This run uses the IHP SG13G2 PDK with a modified .lib file. The gates' delay, capacitance and power values were changed, so the results differ from those of the original IHP SG13G2. The other PDK files (.lef, .gds, wire RC) are unchanged.

<file path="src/rtl/serial_rx_param_pkg.sv">
// Shared constants and FSM state encoding for the parametrised serial receiver.
package serial_pkg;

    localparam int PARITY_NONE = 0;
    localparam int PARITY_EVEN = 1;
    localparam int PARITY_ODD  = 2;

    typedef enum logic [2:0] {
        IDLE,
        START,
        DATA,
        PARITY,
        STOP,
        BREAK
    } state_e;

endpackage

</file>
<file path="src/rtl/serial_rx_param_bit_timer.sv">
// Bit-period timer: strobes at the mid-bit offset h after restart, then once per bit period.
module serial_bit_timer #(
    parameter int CLKS_PER_BIT = 1
) (
    input  logic clk,
    input  logic rstn,
    input  logic restart_i,
    output logic sample_o
);

    localparam int H  = (CLKS_PER_BIT - 1) / 2;
    localparam int CW = (CLKS_PER_BIT > 1) ? $clog2(CLKS_PER_BIT) : 1;
    localparam logic [CW-1:0] LAST = CW'(CLKS_PER_BIT - 1);
    // Restart is held through the detection cycle, so the next cycle is offset 1.
    localparam logic [CW-1:0] LOAD = (CLKS_PER_BIT > 1) ? CW'(1) : '0;

    logic [CW-1:0] cnt_q, cnt_d;

    always_comb begin
        if (restart_i)          cnt_d = LOAD;
        else if (cnt_q == LAST) cnt_d = '0;
        else                    cnt_d = cnt_q + 1'b1;
    end

    always_ff @(posedge clk or negedge rstn) begin
        if (!rstn) cnt_q <= '0;
        else       cnt_q <= cnt_d;
    end

    assign sample_o = (cnt_q == CW'(H));

endmodule

</file>
<file path="src/rtl/serial_rx_param.sv">
// Parametrised async-serial frame receiver: start, DATA_WIDTH bits, optional parity, stop.
// Define SERIAL_RX_SYNC_EN to add a two-flop input synchroniser (+2 cycles latency).
module serial_rx_param
    import serial_pkg::*;
#(
    parameter int DATA_WIDTH   = 7,
    parameter int CLKS_PER_BIT = 1,
    parameter int PARITY_MODE  = 1,
    parameter int MSB_FIRST    = 1
) (
    input  logic                  clk,
    input  logic                  rstn,
    input  logic                  serial_in,
    output logic [DATA_WIDTH-1:0] data_out,
    output logic                  ready,
    output logic                  parity_ok_n,
    output logic                  frame_err,
    output logic                  busy
);

    localparam int H       = (CLKS_PER_BIT - 1) / 2;
    localparam int BW      = (DATA_WIDTH > 1) ? $clog2(DATA_WIDTH) : 1;
    localparam bit HAS_PAR = (PARITY_MODE != PARITY_NONE);

    state_e                  state_q;
    logic [BW-1:0]           bit_q;
    logic [DATA_WIDTH-1:0]   shreg_q, shift_d;
    logic [DATA_WIDTH-1:0]   data_q;
    logic                    par_q, ready_q, pok_n_q, ferr_q;
    logic                    rx, tick, par_err_d;

`ifdef SERIAL_RX_SYNC_EN
    logic [1:0] sync_q;
    always_ff @(posedge clk or negedge rstn) begin
        if (!rstn) sync_q <= 2'b11;
        else       sync_q <= {sync_q[0], serial_in};
    end
    assign rx = sync_q[1];
`else
    assign rx = serial_in;
`endif

    serial_bit_timer #(.CLKS_PER_BIT(CLKS_PER_BIT)) u_timer (
        .clk       (clk),
        .rstn      (rstn),
        .restart_i (state_q == IDLE),
        .sample_o  (tick)
    );

    always_comb begin
        shift_d = (MSB_FIRST != 0) ? (shreg_q << 1) : (shreg_q >> 1);
        if (MSB_FIRST != 0) shift_d[0]            = rx;
        else                shift_d[DATA_WIDTH-1] = rx;
    end

    always_comb begin
        par_err_d = 1'b0;
        if (PARITY_MODE == PARITY_EVEN)     par_err_d = ^{shreg_q, par_q};
        else if (PARITY_MODE == PARITY_ODD) par_err_d = ~^{shreg_q, par_q};
    end

    always_ff @(posedge clk or negedge rstn) begin
        if (!rstn) begin
            state_q <= IDLE;
            bit_q   <= '0;
            shreg_q <= '0;
            par_q   <= 1'b0;
            data_q  <= '0;
            ready_q <= 1'b0;
            pok_n_q <= 1'b1;
            ferr_q  <= 1'b0;
        end else begin
            ready_q <= 1'b0;
            case (state_q)
                IDLE: begin
                    bit_q <= '0;
                    // With h=0 the detection cycle doubles as the start-bit sample.
                    if (!rx) state_q <= (H == 0) ? DATA : START;
                end
                START: if (tick) state_q <= rx ? IDLE : DATA;
                DATA: if (tick) begin
                    shreg_q <= shift_d;
                    bit_q   <= bit_q + 1'b1;
                    if (bit_q == BW'(DATA_WIDTH - 1)) state_q <= HAS_PAR ? PARITY : STOP;
                end
                PARITY: if (tick) begin
                    par_q   <= rx;
                    state_q <= STOP;
                end
                STOP: if (tick) begin
                    data_q  <= shreg_q;
                    ready_q <= 1'b1;
                    pok_n_q <= par_err_d;
                    ferr_q  <= ~rx;
                    state_q <= rx ? IDLE : BREAK;
                end
                BREAK: if (rx) state_q <= IDLE;
                default: state_q <= IDLE;
            endcase
        end
    end

    assign data_out    = data_q;
    assign ready       = ready_q;
    assign parity_ok_n = pok_n_q;
    assign frame_err   = ferr_q;
    assign busy        = (state_q != IDLE);

endmodule

</file>
<file path="config.mk">
export PLATFORM = ihp-sg13g2
export DESIGN_NAME = serial_rx_param
export DESIGN_NICKNAME = d
export VERILOG_FILES = /design/src/rtl/serial_rx_param_pkg.sv /design/src/rtl/serial_rx_param_bit_timer.sv /design/src/rtl/serial_rx_param.sv
export SDC_FILE = /design/constraint.sdc
export NUM_CORES = 1
export LEC_CHECK = 0
export BUFFER_PORTS_ARGS = -buffer_cell sg13g2_buf_4
export CAP_MARGIN = 30
export CORE_MARGIN = 22
export CORE_UTILIZATION = 30
export CTS_CLUSTER_DIAMETER = 200
export DETAILED_ROUTE_END_ITERATION = 10
export GPL_TIMING_DRIVEN = 0
export LIB_FILES = /design/modified/sg13g2_stdcell_typ_1p20V_25C.lib
export SYNTH_ARGS = -nofsm -noshare
export SYNTH_HDL_FRONTEND = slang
export SYNTH_SLANG_ARGS = --single-unit
export TNS_END_PERCENT = 10
</file>
<file path="constraint.sdc">
create_clock -name clk -period 0.8 [get_ports clk]
set_clock_uncertainty 0.15 [all_clocks]
set_input_delay 0.08 -clock clk [delete_from_list [all_inputs] [get_ports clk]]
set_output_delay 0.08 -clock clk [all_outputs]
set_load 0.1 [all_outputs]
</file>
<file path="ihp-sg13g2_excerpts/config.mk">
# Some lines of ihp-sg13g2/config.mk
# A value set with ?= is a default, which the design's own settings replace.
export DONT_USE_CELLS += \
sg13g2_lgcp_1 \
sg13g2_sighold \
sg13g2_slgcp_1 \
sg13g2_dfrbp_2
export MIN_ROUTING_LAYER    ?= Metal2
export MAX_ROUTING_LAYER    ?= Metal5
</file>
<file path="ihp-sg13g2_excerpts/tech.lef">
# Some lines of ihp-sg13g2/lef/sg13g2_tech.lef
LAYER Metal1
  TYPE ROUTING ;
  DIRECTION HORIZONTAL ;
  PITCH 0.42 ;
  WIDTH 0.16 ;
END Metal1
LAYER Metal2
  TYPE ROUTING ;
  DIRECTION VERTICAL ;
  PITCH 0.48 ;
  WIDTH 0.20 ;
END Metal2
LAYER Metal3
  TYPE ROUTING ;
  DIRECTION HORIZONTAL ;
  PITCH 0.42 ;
  WIDTH 0.20 ;
END Metal3
LAYER Metal4
  TYPE ROUTING ;
  DIRECTION VERTICAL ;
  PITCH 0.48 ;
  WIDTH 0.20 ;
END Metal4
LAYER Metal5
  TYPE ROUTING ;
  DIRECTION HORIZONTAL ;
  PITCH 0.42 ;
  WIDTH 0.20 ;
END Metal5
# Some lines of ihp-sg13g2/lef/sg13g2_stdcell.lef
SITE CoreSite
  CLASS CORE ;
  SIZE 0.48 BY 3.78 ;
END CoreSite
</file>
<file path="ihp-sg13g2_excerpts/setRC.tcl">
# Some lines of ihp-sg13g2/setRC.tcl
# kohm/um and pF/um, for estimates until the routed wires are extracted.
set_layer_rc -layer Metal2 -resistance 2.53519E-03 -capacitance 1.69121E-04
set_layer_rc -layer Metal3 -resistance 1.54329E-03 -capacitance 1.82832E-04
set_layer_rc -layer Metal4 -resistance 6.31424E-04 -capacitance 1.66454E-04
set_layer_rc -layer Metal5 -resistance 6.84051E-04 -capacitance 8.57431E-05
set_wire_rc -signal -resistance 2.07259E-03 -capacitance 1.73072E-04
set_wire_rc -clock -resistance 2.48603E-03 -capacitance 1.44812E-04
</file>
<file path="ihp-sg13g2_excerpts/modified/cells.lib">
/* modified .lib: these are not the original PDK's values */
/* An excerpt, not the whole library; the values are the modified ones that the flow read. It holds,
   for a selection of cell families, the type with the most total area after synthesis of run 1.
   Some cells of the worst setup path after layout of run 1 are included. Some of that path's arcs
   have their delay table, with only the index points near the path's slews and loads. Where several
   tables fit an arc's edges, the slowest sets its delay; tables that set no delay on this path are
   left out. The other tables are samples, cut to their first index points. Other cells, attributes
   and tables are omitted. */
/* /design/modified/sg13g2_stdcell_typ_1p20V_25C.lib (modified) */
library (sg13g2_stdcell_typ_1p20V_25C) {
  delay_model : table_lookup;
  capacitive_load_unit (1,pf);
  leakage_power_unit : "1pW";
  time_unit : "1ns";
  voltage_unit : "1V";
  nom_voltage : 1.2;
  power_lut_template (POWER_7x7ds1) {
    variable_1 : input_transition_time;
    variable_2 : total_output_net_capacitance;
  }
  lu_table_template (TIMING_DELAY_7x7ds1) {
    variable_1 : input_net_transition;
    variable_2 : total_output_net_capacitance;
  }
  power_lut_template (passive_POWER_7x1ds1) {
    variable_1 : input_transition_time;
  }
  cell (sg13g2_a21oi_1) {
    area : 9.072;
    cell_leakage_power : 139.662;
    pin (Y) {
      direction : "output";
      function : "!((A1*A2)+B1)";
      timing () {
        related_pin : "A1";
        timing_sense : negative_unate;
        timing_type : combinational;
        cell_rise (TIMING_DELAY_7x7ds1) {
          index_1 ("0.0186, 0.0966, 0.174");
          index_2 ("0.001, 0.0234");
          values ( \
            "0.0422192, 0.160833", \
            "0.065383, 0.190046", \
            "0.0780629, 0.214607" \
          );
        }
      }
    }
    pin (A1) {
      direction : "input";
      capacitance : 0.0039181;
    }
    pin (A2) {
      direction : "input";
      capacitance : 0.00396434;
    }
    pin (B1) {
      direction : "input";
      capacitance : 0.00374178;
    }
  }
  cell (sg13g2_and2_1) {
    area : 9.072;
    cell_leakage_power : 258.707;
    pin (X) {
      direction : "output";
      function : "(A*B)";
      timing () {
        related_pin : "A";
        timing_sense : positive_unate;
        timing_type : combinational;
        cell_rise (TIMING_DELAY_7x7ds1) {
          index_1 ("0.0186, 0.0966");
          index_2 ("0.001, 0.0234, 0.039");
          values ( \
            "0.0623196, 0.126977, 0.168058", \
            "0.092578, 0.15815, 0.19916" \
          );
        }
      }
    }
    pin (A) {
      direction : "input";
      capacitance : 0.00244086;
    }
    pin (B) {
      direction : "input";
      capacitance : 0.00243468;
    }
  }
  cell (sg13g2_buf_2) {
    area : 9.072;
    pin (X) {
      direction : "output";
      function : "A";
      timing () {
        related_pin : "A";
        timing_sense : positive_unate;
        timing_type : combinational;
        cell_rise (TIMING_DELAY_7x7ds1) {
          index_1 ("0.0186, 0.0966");
          index_2 ("0.0468, 0.078");
          values ( \
            "0.0820313, 0.110479", \
            "0.10707, 0.135486" \
          );
        }
      }
    }
    pin (A) {
      direction : "input";
      capacitance : 0.00324788;
    }
  }
  cell (sg13g2_buf_4) {
    area : 14.5152;
    cell_leakage_power : 546.513;
    pin (X) {
      direction : "output";
      function : "A";
      timing () {
        related_pin : "A";
        timing_sense : positive_unate;
        timing_type : combinational;
        cell_rise (TIMING_DELAY_7x7ds1) {
          index_1 ("0.0186, 0.0966, 0.174");
          index_2 ("0.001, 0.0936");
          values ( \
            "0.0460608, 0.0952068", \
            "0.0731653, 0.12308", \
            "0.0923449, 0.143867" \
          );
        }
      }
    }
    pin (A) {
      direction : "input";
      capacitance : 0.00459067;
    }
  }
  cell (sg13g2_dfrbpq_1) {
    area : 48.9888;
    cell_leakage_power : 541.147;
    pin (Q) {
      direction : "output";
      function : "IQ";
      timing () {
        related_pin : "CLK";
        timing_sense : non_unate;
        timing_type : rising_edge;
        cell_fall (TIMING_DELAY_7x7ds1) {
          index_1 ("0.0186, 0.0966");
          index_2 ("0.001, 0.0234, 0.039");
          values ( \
            "0.129599, 0.175659, 0.204734", \
            "0.161191, 0.207357, 0.236547" \
          );
        }
      }
    }
    pin (CLK) {
      direction : "input";
      capacitance : 0.00288047;
      internal_power () {
        rise_power (passive_POWER_7x1ds1) {
          index_1 ("0.0186, 0.0966, 0.174");
          values ( \
            "0.0141399, 0.0136454, 0.0136792" \
          );
        }
      }
    }
    pin (D) {
      direction : "input";
      capacitance : 0.0014764;
    }
    pin (RESET_B) {
      direction : "input";
      capacitance : 0.00529013;
    }
    ff (IQ,IQN) {
      clear : "RESET_B'";
      clocked_on : "CLK";
      next_state : "D";
    }
  }
  cell (sg13g2_inv_1) {
    area : 5.4432;
    cell_leakage_power : 65.5233;
    pin (Y) {
      direction : "output";
      function : "!(A)";
      timing () {
        related_pin : "A";
        timing_sense : negative_unate;
        timing_type : combinational;
        cell_rise (TIMING_DELAY_7x7ds1) {
          index_1 ("0.0186, 0.0966, 0.174");
          index_2 ("0.001, 0.0234");
          values ( \
            "0.0154235, 0.0636727", \
            "0.0298751, 0.0955342", \
            "0.0370945, 0.120773" \
          );
        }
      }
    }
    pin (A) {
      direction : "input";
      capacitance : 0.00378503;
    }
  }
  cell (sg13g2_mux2_1) {
    area : 18.144;
    cell_leakage_power : 455.727;
    pin (X) {
      direction : "output";
      function : "(!S*A0)+(S*A1)";
      timing () {
        related_pin : "S";
        timing_sense : negative_unate;
        timing_type : combinational;
        when : "(A0 * !A1)";
        cell_fall (TIMING_DELAY_7x7ds1) {
          index_1 ("0.0186, 0.0966");
          index_2 ("0.001, 0.0234");
          values ( \
            "0.0928667, 0.137138", \
            "0.115235, 0.159458" \
          );
        }
      }
      internal_power () {
        related_pin : "S";
        rise_power (POWER_7x7ds1) {
          index_1 ("0.0186, 0.0966");
          index_2 ("0.001, 0.0234, 0.039");
          values ( \
            "0.00925831, 0.00964652, 0.00967457", \
            "0.00916514, 0.00953366, 0.00959323" \
          );
        }
      }
    }
    pin (A0) {
      direction : "input";
      capacitance : 0.00269713;
    }
    pin (A1) {
      direction : "input";
      capacitance : 0.00279807;
    }
    pin (S) {
      direction : "input";
      capacitance : 0.0048988;
    }
  }
  cell (sg13g2_nand2_1) {
    area : 7.2576;
    cell_leakage_power : 74.746;
    pin (Y) {
      direction : "output";
      function : "!(A*B)";
      timing () {
        related_pin : "A";
        timing_sense : negative_unate;
        timing_type : combinational;
        cell_rise (TIMING_DELAY_7x7ds1) {
          index_1 ("0.0186, 0.0966, 0.174");
          index_2 ("0.001, 0.0234, 0.039");
          values ( \
            "0.0195375, 0.0746999, 0.111883", \
            "0.0375868, 0.111381, 0.14989", \
            "0.0465942, 0.140445, 0.183553" \
          );
        }
      }
    }
    pin (A) {
      direction : "input";
      capacitance : 0.00268391;
    }
    pin (B) {
      direction : "input";
      capacitance : 0.00276965;
    }
  }
  cell (sg13g2_nor3_2) {
    area : 16.3296;
    cell_leakage_power : 180.139;
    pin (Y) {
      direction : "output";
      function : "!(A+B+C)";
      timing () {
        related_pin : "A";
        timing_sense : negative_unate;
        timing_type : combinational;
        cell_rise (TIMING_DELAY_7x7ds1) {
          index_1 ("0.0186, 0.0966, 0.174");
          index_2 ("0.001, 0.0468");
          values ( \
            "0.0467797, 0.183924", \
            "0.0635766, 0.202254", \
            "0.0735492, 0.216817" \
          );
        }
      }
    }
    pin (A) {
      direction : "input";
      capacitance : 0.00622047;
    }
    pin (B) {
      direction : "input";
      capacitance : 0.00621194;
    }
    pin (C) {
      direction : "input";
      capacitance : 0.0060176;
    }
  }
  cell (sg13g2_o21ai_1) {
    area : 9.072;
    cell_leakage_power : 136.771;
    pin (Y) {
      direction : "output";
      function : "!((A1+A2)*B1)";
      timing () {
        related_pin : "A1";
        timing_sense : negative_unate;
        timing_type : combinational;
        cell_rise (TIMING_DELAY_7x7ds1) {
          index_1 ("0.0186, 0.0966");
          index_2 ("0.001, 0.0234");
          values ( \
            "0.0401049, 0.134176", \
            "0.057209, 0.153619" \
          );
        }
      }
    }
    pin (A1) {
      direction : "input";
      capacitance : 0.00387728;
    }
    pin (A2) {
      direction : "input";
      capacitance : 0.00384169;
    }
    pin (B1) {
      direction : "input";
      capacitance : 0.00369107;
    }
  }
  cell (sg13g2_xnor2_1) {
    area : 14.5152;
    cell_leakage_power : 364.214;
    pin (Y) {
      direction : "output";
      function : "!(A^B)";
      timing () {
        related_pin : "A";
        timing_sense : non_unate;
        timing_type : combinational;
        cell_rise (TIMING_DELAY_7x7ds1) {
          index_1 ("0.0186, 0.0966, 0.174");
          index_2 ("0.001, 0.0234, 0.039");
          values ( \
            "0.0353575, 0.12117, 0.179626", \
            "0.0532596, 0.142079, 0.200771", \
            "0.0643807, 0.160139, 0.219338" \
          );
        }
      }
      internal_power () {
        related_pin : "B";
        rise_power (POWER_7x7ds1) {
          index_1 ("0.0186, 0.0966");
          index_2 ("0.001, 0.0234, 0.039");
          values ( \
            "0.00723874, 0.00720866, 0.00704443", \
            "0.0069319, 0.00707536, 0.0070405" \
          );
        }
      }
    }
    pin (A) {
      direction : "input";
      capacitance : 0.00500339;
    }
    pin (B) {
      direction : "input";
      capacitance : 0.0045286;
    }
  }
}
</file>
Results with the modified .lib:
### Word-level counts from Yosys, hierarchy flattened

Index checks and enable logic that the tools add are counted.

* $add $sub $neg: 2
* equal/unequal tests: 13
* muxes and demuxes: 16
* bitwise gates (word level): 2
* reduce and logical (&&, ||, !) cells: 9

Operators by type and width (number)
* $mux W3: 9
* $pmux W3 S6: 1
* $ne A2 B2 Y1 const B: 7
* $eq A3 B3 Y1 const B: 3
* $reduce_and A2 Y1: 4
* $reduce_xor A8 Y1: 1
* $reduce_and A7 Y1: 1
* $eq A3 B2 Y1 const B: 2
* $pmux W3 S2: 1
* $mux W1: 4
* $add A3 B1 Y3 const B: 1
* $eq A3 B1 Y1 const B: 1
* $logic_not A3 Y1: 1
* $reduce_bool A3 Y1: 1
* $mux W2: 1
* $not A1 Y1: 2
* $reduce_bool A2 Y1: 1
* $add A1 B1 Y1 const B: 1

* register bits: 25
* bits of input ports: 3
* output and inout port bits: 11

### Longest topological paths before layout

Gate-level depths: netlist of run 1.

* depth in word-level cells: 4
* gate-level depth with buffers: 5

### Hierarchy

From an unflattened synthesis of run 1, not the netlist that was laid out.

* cells, all modules: 85
* area, all modules: 1961.4 µm²

Modules (own cells, without submodules)
* serial_rx_param: times used 1, cells an instance 83, area each 1946.9 µm², seq. area each 1175.7 µm²
* serial_bit_timer: times used 1, cells an instance 2, area each 14.5 µm², seq. area each 0.0 µm²

### Least setup slack after synthesis of run 1

OpenSTA, ideal clock, no wires.

* path type: reg-to-output
* from: reg state_q[2]
* to: out busy
* data arrival time: 0.645 ns
* path slack: -0.075 ns
* cell stages (with the launch flop): 3
* path through: dfrbpq_1 > nor2_2 > nand2_1

* cells in the longest elaborated chain, start to end: 1

RTL lines
* start, declared: RTL line serial_rx_param.sv:25 `state_e state_q;`
* start signal, assigned: RTL line serial_rx_param.sv:78 `if (!rx) state_q <= (H == 0) ? DATA : START;`
* start signal, assigned: RTL line serial_rx_param.sv:80 `START: if (tick) state_q <= rx ? IDLE : DATA;`
* start signal, assigned: RTL line serial_rx_param.sv:84 `if (bit_q == BW'(DATA_WIDTH - 1)) state_q <= HAS_PAR ? PARITY : STOP;`
* $reduce_bool A3 Y1: RTL line serial_rx_param.sv:107 `assign busy = (state_q != IDLE);`
* end, declared: RTL line serial_rx_param.sv:18 `output logic busy`

No other way between the ends.

### Worst setup path in the final report of run 1

* from: reg state_q[1]
* to: reg data_q[4], in the netlist data_out[4]

* cells in the longest elaborated chain, start to end: 2

RTL lines
* $eq A3 B3 Y1: RTL line serial_rx_param.sv:74 `case (state_q)`
* $reduce_and A2 Y1 (no source line)
* end signal, assigned: RTL line serial_rx_param.sv:91 `data_q <= shreg_q;`
* end, declared: RTL line serial_rx_param.sv:28 `logic [DATA_WIDTH-1:0] data_q;`

No other way between the ends.
A chain may end at the register's enable or synchronous reset.

### The excerpt's cells in the synthesized netlist of run 1

Instances and area
* dfrbpq_1: number 24, area of all instances 1175.7 µm²
* mux2_1: number 18, area of all instances 326.6 µm²
* xnor2_1: number 7, area of all instances 101.6 µm²
* o21ai_1: number 6, area of all instances 54.4 µm²
* nand2_1: number 5, area of all instances 36.3 µm²
* buf_4: number 2, area of all instances 29.0 µm²
* inv_1: number 4, area of all instances 21.8 µm²
* a21oi_1: number 2, area of all instances 18.1 µm²
* nor3_2: number 1, area of all instances 16.3 µm²
* and2_1: number 1, area of all instances 9.1 µm²
* types not in the excerpt (7): number 8, area of all instances 78.0 µm²
* total: number 78, area of all instances 1867.0 µm²

### Cell delays on the worst setup path of the routed design of run 1

With extracted wires. A load is pins plus wire; the timer also models wire resistance, so a delay can differ from the table's value at that load.

* path type: reg-to-reg
* launch clock arrival: 0.1195 ns

Arc by arc
* dfrbpq_1: arc CLK to Q, transitions rise to fall, input wire delay 0.0000 ns, input transition 0.0288 ns, fanout 4, load capacitance 0.0252 pF, arc delay 0.1830 ns
* nor3_2: arc A to Y, transitions fall to rise, input wire delay 0.0001 ns, input transition 0.0697 ns, fanout 1, load capacitance 0.0057 pF, arc delay 0.0719 ns
* buf_4: arc A to X, transitions rise to rise, input wire delay 0.0000 ns, input transition 0.0493 ns, fanout 3, load capacitance 0.0182 pF, arc delay 0.0659 ns
* buf_2: arc A to X, transitions rise to rise, input wire delay 0.0002 ns, input transition 0.0231 ns, fanout 8, load capacitance 0.0527 pF, arc delay 0.0886 ns
* mux2_1: arc S to X, transitions rise to fall, input wire delay 0.0005 ns, input transition 0.0740 ns, fanout 1, load capacitance 0.0043 pF, arc delay 0.1152 ns

* data arrival time: 0.6450 ns
* required time: 0.6748 ns
* path slack: 0.0298 ns

Results with the modified .lib:
==> results of run 1 <==
sequential cells by signal, indices dropped and copies added (netlist names):
name	count
bit_q	3
data_out	7
frame_err	1
par_q	1
parity_ok_n	1
ready	1
shreg_q	7
state_q	3
synthesized netlist by cell type:
cell | n | share of area (%)
nor4_1 | 1 | 0.58
nor3_2 | 1 | 0.87
mux2_1 | 18 | 17
inv_1 | 4 | 1.2
dfrbpq_1 | 24 | 63
nand2b_1 | 1 | 0.49
and2_1 | 1 | 0.49
buf_4 | 2 | 1.6
o21ai_1 | 6 | 2.9
nand2_2 | 1 | 0.58
xnor2_1 | 7 | 5.4
a21oi_1 | 2 | 0.97
nand3_1 | 1 | 0.49
nand2_1 | 5 | 1.9
nor2_1 | 2 | 0.78
nand3b_1 | 1 | 0.68
nor2_2 | 1 | 0.58
report_power, final:
| part | total, mW | switching [mW] | internal (mW) |
|---|---|---|---|
| registers | 3.14 | 0.247 | 2.89 |
| logic | 1.78 | 0.885 | 0.892 |
| clock network | 0.588 | 0.250 | 0.338 |
| total | 5.50 | 1.38 | 4.12 |
critical path: stages (launching register included):
cell	delay, ns
dfrbpq_1	0.18
nor3_2	0.07
buf_4	0.07
buf_2	0.09
mux2_1	0.12
final cells by class:
| cell class | instances | area, µm² |
|---|---|---|
| Buffer | 2 | 29.0 |
| Clock buffer | 5 | 72.6 |
| Fill cell | 374 | 3720 |
| Inverter | 4 | 23.6 |
| Multi-Input combinational cell | 48 | 644 |
| Sequential cell | 24 | 1180 |
| Timing Repair Buffer | 23 | 279 |
layer usage:
layer	global-route usage, %	up-vias
Metal2	6.03	259
Metal1	-	346
Metal4	0	0
Metal3	4.43	0
Metal5	0	-
cell families (layout without fill, tap and decap cells):
logic type / count (synthesis) / in the layout / share of synthesized area (%)
muxes: 18 / 18 / 17.5
xor gates and xnor gates: 7 / 7 / 5.44
buffers and inverters: 6 / 34 / 2.72
and+or+nand+nor: 15 / 15 / 7.48
DFF: 24 / 24 / 63.0
AOI/OAI and AO/OA: 8 / 8 / 3.89
per-stage QoR:
step | power (mW) | setup TNS, ns
floorplan | 4.44 | 0
global placement | 4.84 | 0
detailed placement | 4.91 | -1.41
CTS | 5.53 | 0
global route | 5.74 | 0
finish | 5.50 | 0
final timing paths:
kind | start | endpoint | slack (ns)
max | state_q[1] | data_out[4] | 0.03
min | rstn | shreg_q[6] | 0.1
max reg2reg | state_q[1] | data_out[4] | 0.03
min reg2reg | data_out[1] | data_out[1] | 0.1
max in group asynchronous | rstn | data_out[1] | 0.31
min in group clk | data_out[1] | data_out[1] | 0.10
repair_timing:
item / CTS / global route
hold endpoints to repair: 4 / 0
hold buffers: 1 / 0
setup buffers: 2 / 0
endpoints found under the setup margin: 16 / 4
gates resized for setup: 4 / 2
pin swaps: 0 / 1
==> flow_metrics.py, run 1 <==
metrics = {
    "cells_and_area": {
        "mostFrequentLayoutCells": "dfrbpq_1 (22), buf_4 (21), mux2_1 (18), xnor2_1 (7), buf_1 (7)",
        "design_area_mm2": 0.00223,
        "final_nets": 111,
        "area_delta_synth_final_pct": 19.3,
        "mostFrequentLayoutCell": "dfrbpq_1",
        "fin_cells": 106,
        "layout-drive-gt1-share_pct": 27.4,
        "n_antenna_cell": 0,
        "post-route-util_pct": 37.4,
    },
    "floorplan": {
        "rows": 20,
        "fp.dieW_um": 123,
        "die_area_mm2": 0.0151,
        "tap_cells": 0,
        "start_util_pct": 31.4,
        "core_region_area_mm2": 0.00595,
        "die_h_um": 123,
        "boundaryPins": 14,
    },
    "routing": {
        "highest_layer": "Metal3",
        "drc": 0,
        "wl_per_cell_um": 24.5,
        "wl_metal4_um": 0,
        "metal2_length_mm": 1.36,
        "drtIter0Drc": 43,
        "via_count": 605,
        "firstDrtPassIters": 2,
        "drt_wl_total_mm": 2.60,
        "wl_metal3_mm": 1.24,
        "ant_nets": 0,
        "via_per_inst": 5.71,
    },
    "sta": {
        "fin_crit_sh_pct": 96.3,
        "timing.hold.ws_ns": 0.0973,
        "slew_viol_final": 0,
        "drv_fanout": 0,
        "rsz0062_at_grt": "false",
        "finalSetupViolCount": 0,
        "worst_slack_ns": 0.0298,
        "clock.fmax_mhz": 1300,
        "min_period_ns": 0.770,
        "hold_viol_final": 0,
        "relSlewSlack_pct": 94.0,
        "tightest_slew_ns": 0.150,
    },
    "worst_setup_path": {
        "startpoint_type": "flop",
        "cp.arrival_ns": 0.65,
        "crit_fanout": 8,
        "crit_type": "reg -> reg",
        "cp-end-kind": "flop",
        "crit_required_ns": 0.67,
        "worstRegToRegCells": 4,
    },
    "synthesis": {
        "synth_seq_area_share_pct": 63.0,
        "ys_seq_elements": 24,
        "postSynthAreaPerCell_um2": 23.9,
        "synth_area_mm2": 0.00187,
        "syn_nets": 81,
        "synthCells": 78,
        "ys_types": 17,
        "synth_warnings": 1,
    },
    "global_routing": {
        "grt_max_degree": 9,
        "grt_pass1_vias": 677,
        "antenna_found_initial": 0,
        "grt_pass1_wl_mm": 4.22,
        "overflow": 0,
        "grt_usage_pct": 2.57,
    },
    "cts": {
        "clock_latency_ns": 0.12,
        "clk_pin_slew_worst_paths_ns": 0.03,
        "tritoncts": "built",
        "numCtsBuffers": 5,
        "root_buffer": "buf_4",
        "htree_levels": 2,
        "cts_sinks": 24,
        "clockBufferDepth": 2,
    },
    "hold_path": {
        "hold_path.class": "in -> async",
    },
    "power_and_ir_drop": {
        "power_density_mw_per_mm2": 2470,
        "total_leakage_power_nw": 260,
        "vdd_ir_drop_max_mv": 7.82,
    },
    "job": {
        "maxCapViolations": 0,
    },
    "placed_design": {
        "gp_congestion": 0.492,
        "post-place-ws_ns": -0.114,
        "place_area_mm2": 0.00211,
        "place_hpwl_mm": 1.99,
        "placed_cells": 98,
        "portBuffers": 13,
    },
    "run_status": {
        "status": "completed",
    },
}
(Power assumes the default switching activity.)
==> inputs of run 2 (changes only) <==
--- a/config.mk
+++ b/config.mk
@@ -13,6 +13,7 @@
 export DETAILED_ROUTE_END_ITERATION = 10
 export GPL_TIMING_DRIVEN = 0
 export LIB_FILES = /design/modified/sg13g2_stdcell_typ_1p20V_25C.lib
+export PLACE_DENSITY = 0.54
 export SYNTH_ARGS = -nofsm -noshare
 export SYNTH_HDL_FRONTEND = slang
 export SYNTH_SLANG_ARGS = --single-unit
Results with the modified .lib:
==> run 2 against run 1 <==
  * Fmax increased by 1.2%
  * Critical path depth increased by 1
  * Hold slack got worse by 0.067 ns
  * Critical path type unchanged
  * Clock power increased by 0.9%
  * Setup slack improved by 0.0091 ns
  * Count of clock-buffer cells in the layout unchanged
==> flow_metrics.py, run 2 (synthesized netlist as in run 1, its figures left out) <==
metrics = {
    "run_status": {
        "status": "completed",
    },
    "cells_and_area": {
        "fillCellCount": 374,
        "mostFrequentLayoutCells": "dfrbpq_1 (22), buf_4 (21), mux2_1 (18), xnor2_1 (7)",
        "multi_input_area_um2": 644,
        "mostFrequentLayoutCell": "dfrbpq_1",
        "final_nets": 110,
        "design_area_mm2": 0.00224,
        "area_delta_synth_final_pct": 19.7,
        "seqCellArea_mm2": 0.00118,
        "fin_cells": 105,
        "post-route-util_pct": 37.6,
        "layout-drive-gt1-share_pct": 27.6,
        "n_antenna_cell": 0,
    },
    "cts": {
        "cts_sinks": 24,
        "clockBufferDepth": 2,
        "root_buffer": "buf_4",
        "tritoncts": "built",
        "numCtsBuffers": 5,
        "htree_levels": 2,
        "clock_latency_ns": 0.12,
        "clk_pin_slew_worst_paths_ns": 0.03,
    },
    "floorplan": {
        "rows": 20,
        "tap_cells": 0,
        "core_region_area_mm2": 0.00595,
        "die_h_um": 123,
        "start_util_pct": 31.4,
        "fp.dieW_um": 123,
        "die_area_mm2": 0.0151,
        "boundaryPins": 14,
    },
    "sta": {
        "tightest_slew_ns": 0.162,
        "tns_ns": 0,
        "relSlewSlack_pct": 93.6,
        "hold_viol_final": 0,
        "fin_crit_sh_pct": 95.1,
        "slew_viol_final": 0,
        "drv_fanout": 0,
        "min_period_ns": 0.761,
        "rsz0062_at_grt": "false",
        "clock.fmax_mhz": 1310,
        "finalSetupViolCount": 0,
    },
    "power_and_ir_drop": {
        "power_mw": 5.51,
        "vdd_ir_drop_max_mv": 17.6,
        "total_leakage_power_nw": 261,
        "p_int_mw": 4.13,
        "seq_power_share_pct": 57.1,
        "switching_share_pct": 25.0,
        "switching_power_mw": 1.38,
        "clockPowerShare_pct": 10.8,
        "combPwrFrac_pct": 32.2,
        "power_density_mw_per_mm2": 2470,
    },
    "global_routing": {
        "grt_pass1_vias": 657,
        "grt_usage_pct": 2.57,
        "grt_pass1_wl_mm": 4.19,
        "grt_max_degree": 9,
        "antenna_found_initial": 0,
        "overflow": 0,
    },
    "worst_setup_path": {
        "startpoint_type": "flop",
        "cp.arrival_ns": 0.64,
        "cp-end-kind": "flop",
        "crit_chain": "nor2_2, nand2_2, buf_4, buf_4, mux2_1",
        "cp_num_buf_inv": 2,
        "rrSetupSlack_ns": 0.04,
        "worstRegToRegCells": 5,
        "reg2reg_to": "shreg_q[2]",
        "crit_type": "reg -> reg",
        "crit_fanout": 8,
        "crit_top_cell": "buf_4",
        "crit_required_ns": 0.67,
        "slowest_delay_ns": 0.19,
        "cp_slowest_cell": "dfrbpq_2",
        "reg2reg_from": "state_q[2]",
        "cp_top_family": "flip-flops",
    },
    "routing": {
        "firstDrtPassIters": 3,
        "drc": 0,
        "metal2_length_mm": 1.30,
        "drtIter0Drc": 23,
        "drt_wl_total_mm": 2.61,
        "via_per_inst": 5.63,
        "ant_nets": 0,
        "wl_per_cell_um": 24.9,
        "wl_metal3_mm": 1.30,
        "via_count": 591,
        "wl_metal4_um": 7,
    },
    "placed_design": {
        "place_hpwl_mm": 1.92,
        "place_area_mm2": 0.00210,
        "gp_congestion": 0.497,
        "portBuffers": 13,
        "placed_cells": 97,
    },
    "hold_path": {
        "hold_path.class": "in -> async",
    },
    "job": {
        "maxCapViolations": 0,
    },
}
-- run 2: cell types whose count changed in the layout (fill, tap and decap cells not counted), sizes merged --
| cell | before | now |
|---|---|---|
| buf | 29 | 28 |
-- run 2: worst max-delay path by stage --
stage               cells past startpoint     endpoint         from
floorplan                               1  data_out[0]  data_out[0]
global placement                        4  data_out[3]   state_q[2]
detailed placement                      5  data_out[0]   state_q[2]
CTS                                     5   shreg_q[2]   state_q[2]
global route                            5  data_out[6]   state_q[2]
finish                                  5   shreg_q[2]   state_q[2]
-- run 2: worst register-to-register path: cells and delay by family, from the launching register on --
family	cells	stage delay, ns
flip-flops	1	0.19
multiplexers	1	0.08
buffers and inverters	2	0.11
AND/OR/NAND/NOR	2	0.13
-- run 2: layout make-up --
cell class	instances	share of cell area, %
sequential	24	52.8
multi-input combinational	48	28.8
timing repair buffer	22	12.8
clock buffer	5	3.25
buffer	2	1.30
inverter	4	1.06
-- run 2: repair_timing --
action	4_1_cts	5_1_grt
hold endpoints to repair	5	0
pin swaps	0	1
hold buffers	1	0
endpoints found under the setup margin	16	15
gates resized for setup	5	3
setup buffers	0	2
-- run 2: per-stage QoR --
step | setup WS, ns | hold WS [ns]
6_report | 0.0389 | 0.0300
5_1_grt | 0.00797 | 0.0255
4_1_cts | 0.00553 | 0.0240
3_5_place_dp | -0.123 | 0.0698
3_3_place_gp | 0.0229 | 0.0696
2_1_floorplan | 0.0710 | 0.0115
-- run 2: power by group through the flow --
stage	registers [mW]	clock network (mW)	logic (mW)
2_1_floorplan	3.47	0	0.965
3_3_place_gp	3.16	0	1.69
3_5_place_dp	3.17	0	1.73
4_1_cts	3.16	0.607	1.75
5_1_grt	3.20	0.648	1.89
6_report	3.15	0.593	1.77
-- run 2: layer usage --
layer	share of wire [%]	vias to the layer above	track usage (%)
Metal5	0	-	0
Metal3	50	2	4.57
Metal4	0.27	0	0
Metal2	50	246	5.88
Metal1	-	343	-
==> inputs of run 3 (changes only) <==
--- a/config.mk
+++ b/config.mk
@@ -7,13 +7,13 @@
 export LEC_CHECK = 0
 export BUFFER_PORTS_ARGS = -buffer_cell sg13g2_buf_4
 export CAP_MARGIN = 30
-export CORE_MARGIN = 22
-export CORE_UTILIZATION = 30
+export CORE_AREA = 22 22 85 88
 export CTS_CLUSTER_DIAMETER = 200
 export DETAILED_ROUTE_END_ITERATION = 10
+export DIE_AREA = 0 0 107 110
 export GPL_TIMING_DRIVEN = 0
 export LIB_FILES = /design/modified/sg13g2_stdcell_typ_1p20V_25C.lib
-export PLACE_DENSITY = 0.54
+export PLACE_DENSITY = 0.77
 export SYNTH_ARGS = -nofsm -noshare
 export SYNTH_HDL_FRONTEND = slang
 export SYNTH_SLANG_ARGS = --single-unit
Results with the modified .lib:
==> run 3 against run 2 <==
  * First-iteration DRC count grew 100%
  * Power down 2.2%
  * Routed wire length fell by 1.7%
  * Die area down 22%
  * Largest power group unchanged
  * Design area down 0.16%
  * Count of clock-buffer cells in the layout did not move
==> flow_metrics.py, run 3 (synthesized netlist as in run 1, its figures left out) <==
metrics = {
    "worst_setup_path": {
        "cp-end-kind": "flop",
        "cp.arrival_ns": 0.63,
        "crit_type": "reg -> reg",
        "crit_required_ns": 0.68,
        "crit_fanout": 8,
        "startpoint_type": "flop",
    },
    "floorplan": {
        "boundaryPins": 14,
        "die_area_mm2": 0.0118,
        "core_region_area_mm2": 0.00404,
        "rows": 17,
        "start_util_pct": 46.2,
        "fp.dieW_um": 107,
        "die_h_um": 110,
        "tap_cells": 0,
    },
    "routing": {
        "via_count": 636,
        "via_per_inst": 5.89,
        "drc": 0,
        "drt_wl_total_mm": 2.57,
        "drtIter0Drc": 47,
        "ant_nets": 0,
        "firstDrtPassIters": 4,
        "wl_per_cell_um": 23.8,
    },
    "cells_and_area": {
        "mostFrequentLayoutCell": "dfrbpq_1",
        "post-route-util_pct": 55.2,
        "fillCellCount": 208,
        "area_delta_synth_final_pct": 19.5,
        "mostFrequentLayoutCells": "dfrbpq_1 (21), mux2_1 (18), buf_4 (16), buf_1 (9), xnor2_1 (7)",
        "final_nets": 113,
        "layout-drive-gt1-share_pct": 27.8,
        "n_antenna_cell": 0,
    },
    "cts": {
        "clock_latency_ns": 0.13,
        "root_buffer": "buf_2",
        "tritoncts": "built",
        "clockBufferDepth": 2,
        "htree_levels": 2,
        "clk_pin_slew_worst_paths_ns": 0.04,
        "cts_sinks": 24,
        "numCtsBuffers": 5,
    },
    "sta": {
        "tightest_slew_ns": 0.160,
        "slew_viol_final": 0,
        "min_period_ns": 0.753,
        "hold_viol_final": 0,
        "clock.fmax_mhz": 1330,
        "relSlewSlack_pct": 93.6,
        "finalSetupViolCount": 0,
        "fin_crit_sh_pct": 94.1,
        "drv_fanout": 0,
    },
    "power_and_ir_drop": {
        "power_mw": 5.39,
        "total_leakage_power_nw": 143,
        "vdd_ir_drop_max_mv": 15.3,
        "power_density_mw_per_mm2": 2410,
    },
    "global_routing": {
        "grt_max_degree": 9,
        "antenna_found_initial": 0,
        "grt_pass1_wl_mm": 4.10,
        "grt_pass1_vias": 708,
        "grt_usage_pct": 3.34,
        "overflow": 0,
    },
    "run_status": {
        "status": "completed",
    },
    "job": {
        "maxCapViolations": 0,
    },
    "placed_design": {
        "portBuffers": 13,
        "place_hpwl_mm": 1.87,
        "gp_congestion": 0.473,
    },
    "hold_path": {
        "hold_path.class": "in -> async",
    },
}
==> run 3: area by class of cell <==
class / instances / area (µm²) / area share [%]
buffer: 2 / 29.0 / 1.30
clock buffer: 5 / 45.4 / 2.03
inverter: 4 / 23.6 / 1.06
multi-input combinational: 48 / 644 / 28.9
sequential: 24 / 1180 / 52.9
timing repair buffer: 25 / 308 / 13.8
==> run 3: where the power goes <==
part,switching [mW],internal [mW]
clock,0.233,0.184
sequential,0.244,2.89
combinational,0.907,0.933
total,1.38,4.00
==> run 3: path summary, 6_finish.rpt <==
kind | startpoint | endpoint | slack, ns | depth (start not counted)
max | state_q[0] | shreg_q[5] | 0.05 | 5
min reg2reg | data_out[5] | data_out[5] | 0.10 | 1
max in group asynchronous | rstn | data_out[5] | 0.27 | 3
max reg2reg | state_q[0] | shreg_q[5] | 0.05 | 5
min | rstn | state_q[2] | 0.04 | 2
min in group clk | data_out[5] | data_out[5] | 0.10 | 1
==> run 3: worst max-delay path: stages, from the launching register on <==
cell and delay (ns):
dfrbpq_2 0.18, nor2_2 0.07, nand2_2 0.06, buf_4 0.05
buf_4 0.06, mux2_1 0.08
==> run 3: stage by stage <==
step / hold WS, ns / setup slack, ns / TNS (ns) / instance area (µm²) / cells
final: 0.0370 / 0.0471 / 0 / 2230 / 108
after floorplan: 0.0115 / 0.0710 / 0 / 1870 / 78
after CTS: 0.0294 / 0.00229 / 0 / 2190 / 105
after global routing: 0.0230 / -0.00350 / -0.00350 / 2230 / 108
after global placement: 0.0690 / 0.0356 / 0 / 2060 / 91
after detailed placement: 0.0684 / -0.108 / -1.35 / 2100 / 97
==> run 3: timing repair <==
item / CTS / global route
hold buffers: 1 / 0
gates resized for setup: 5 / 4
setup endpoints to repair: 16 / 15
pin swaps: 1 / 1
hold endpoints to repair: 5 / 0
cloned: 0 / 0
setup buffers: 2 / 3
==> run 3: routing by layer <==
| layer | up-vias | share of wire, % | global-route usage [%] | wire length (µm) |
|---|---|---|---|---|
| Metal5 | - | 0 | 0 | 0 |
| Metal4 | 0 | 0.35 | 0 | 9 |
| Metal3 | 4 | 48 | 5.67 | 1240 |
| Metal2 | 285 | 51 | 7.92 | 1320 |
| Metal1 | 347 | - | - | - |
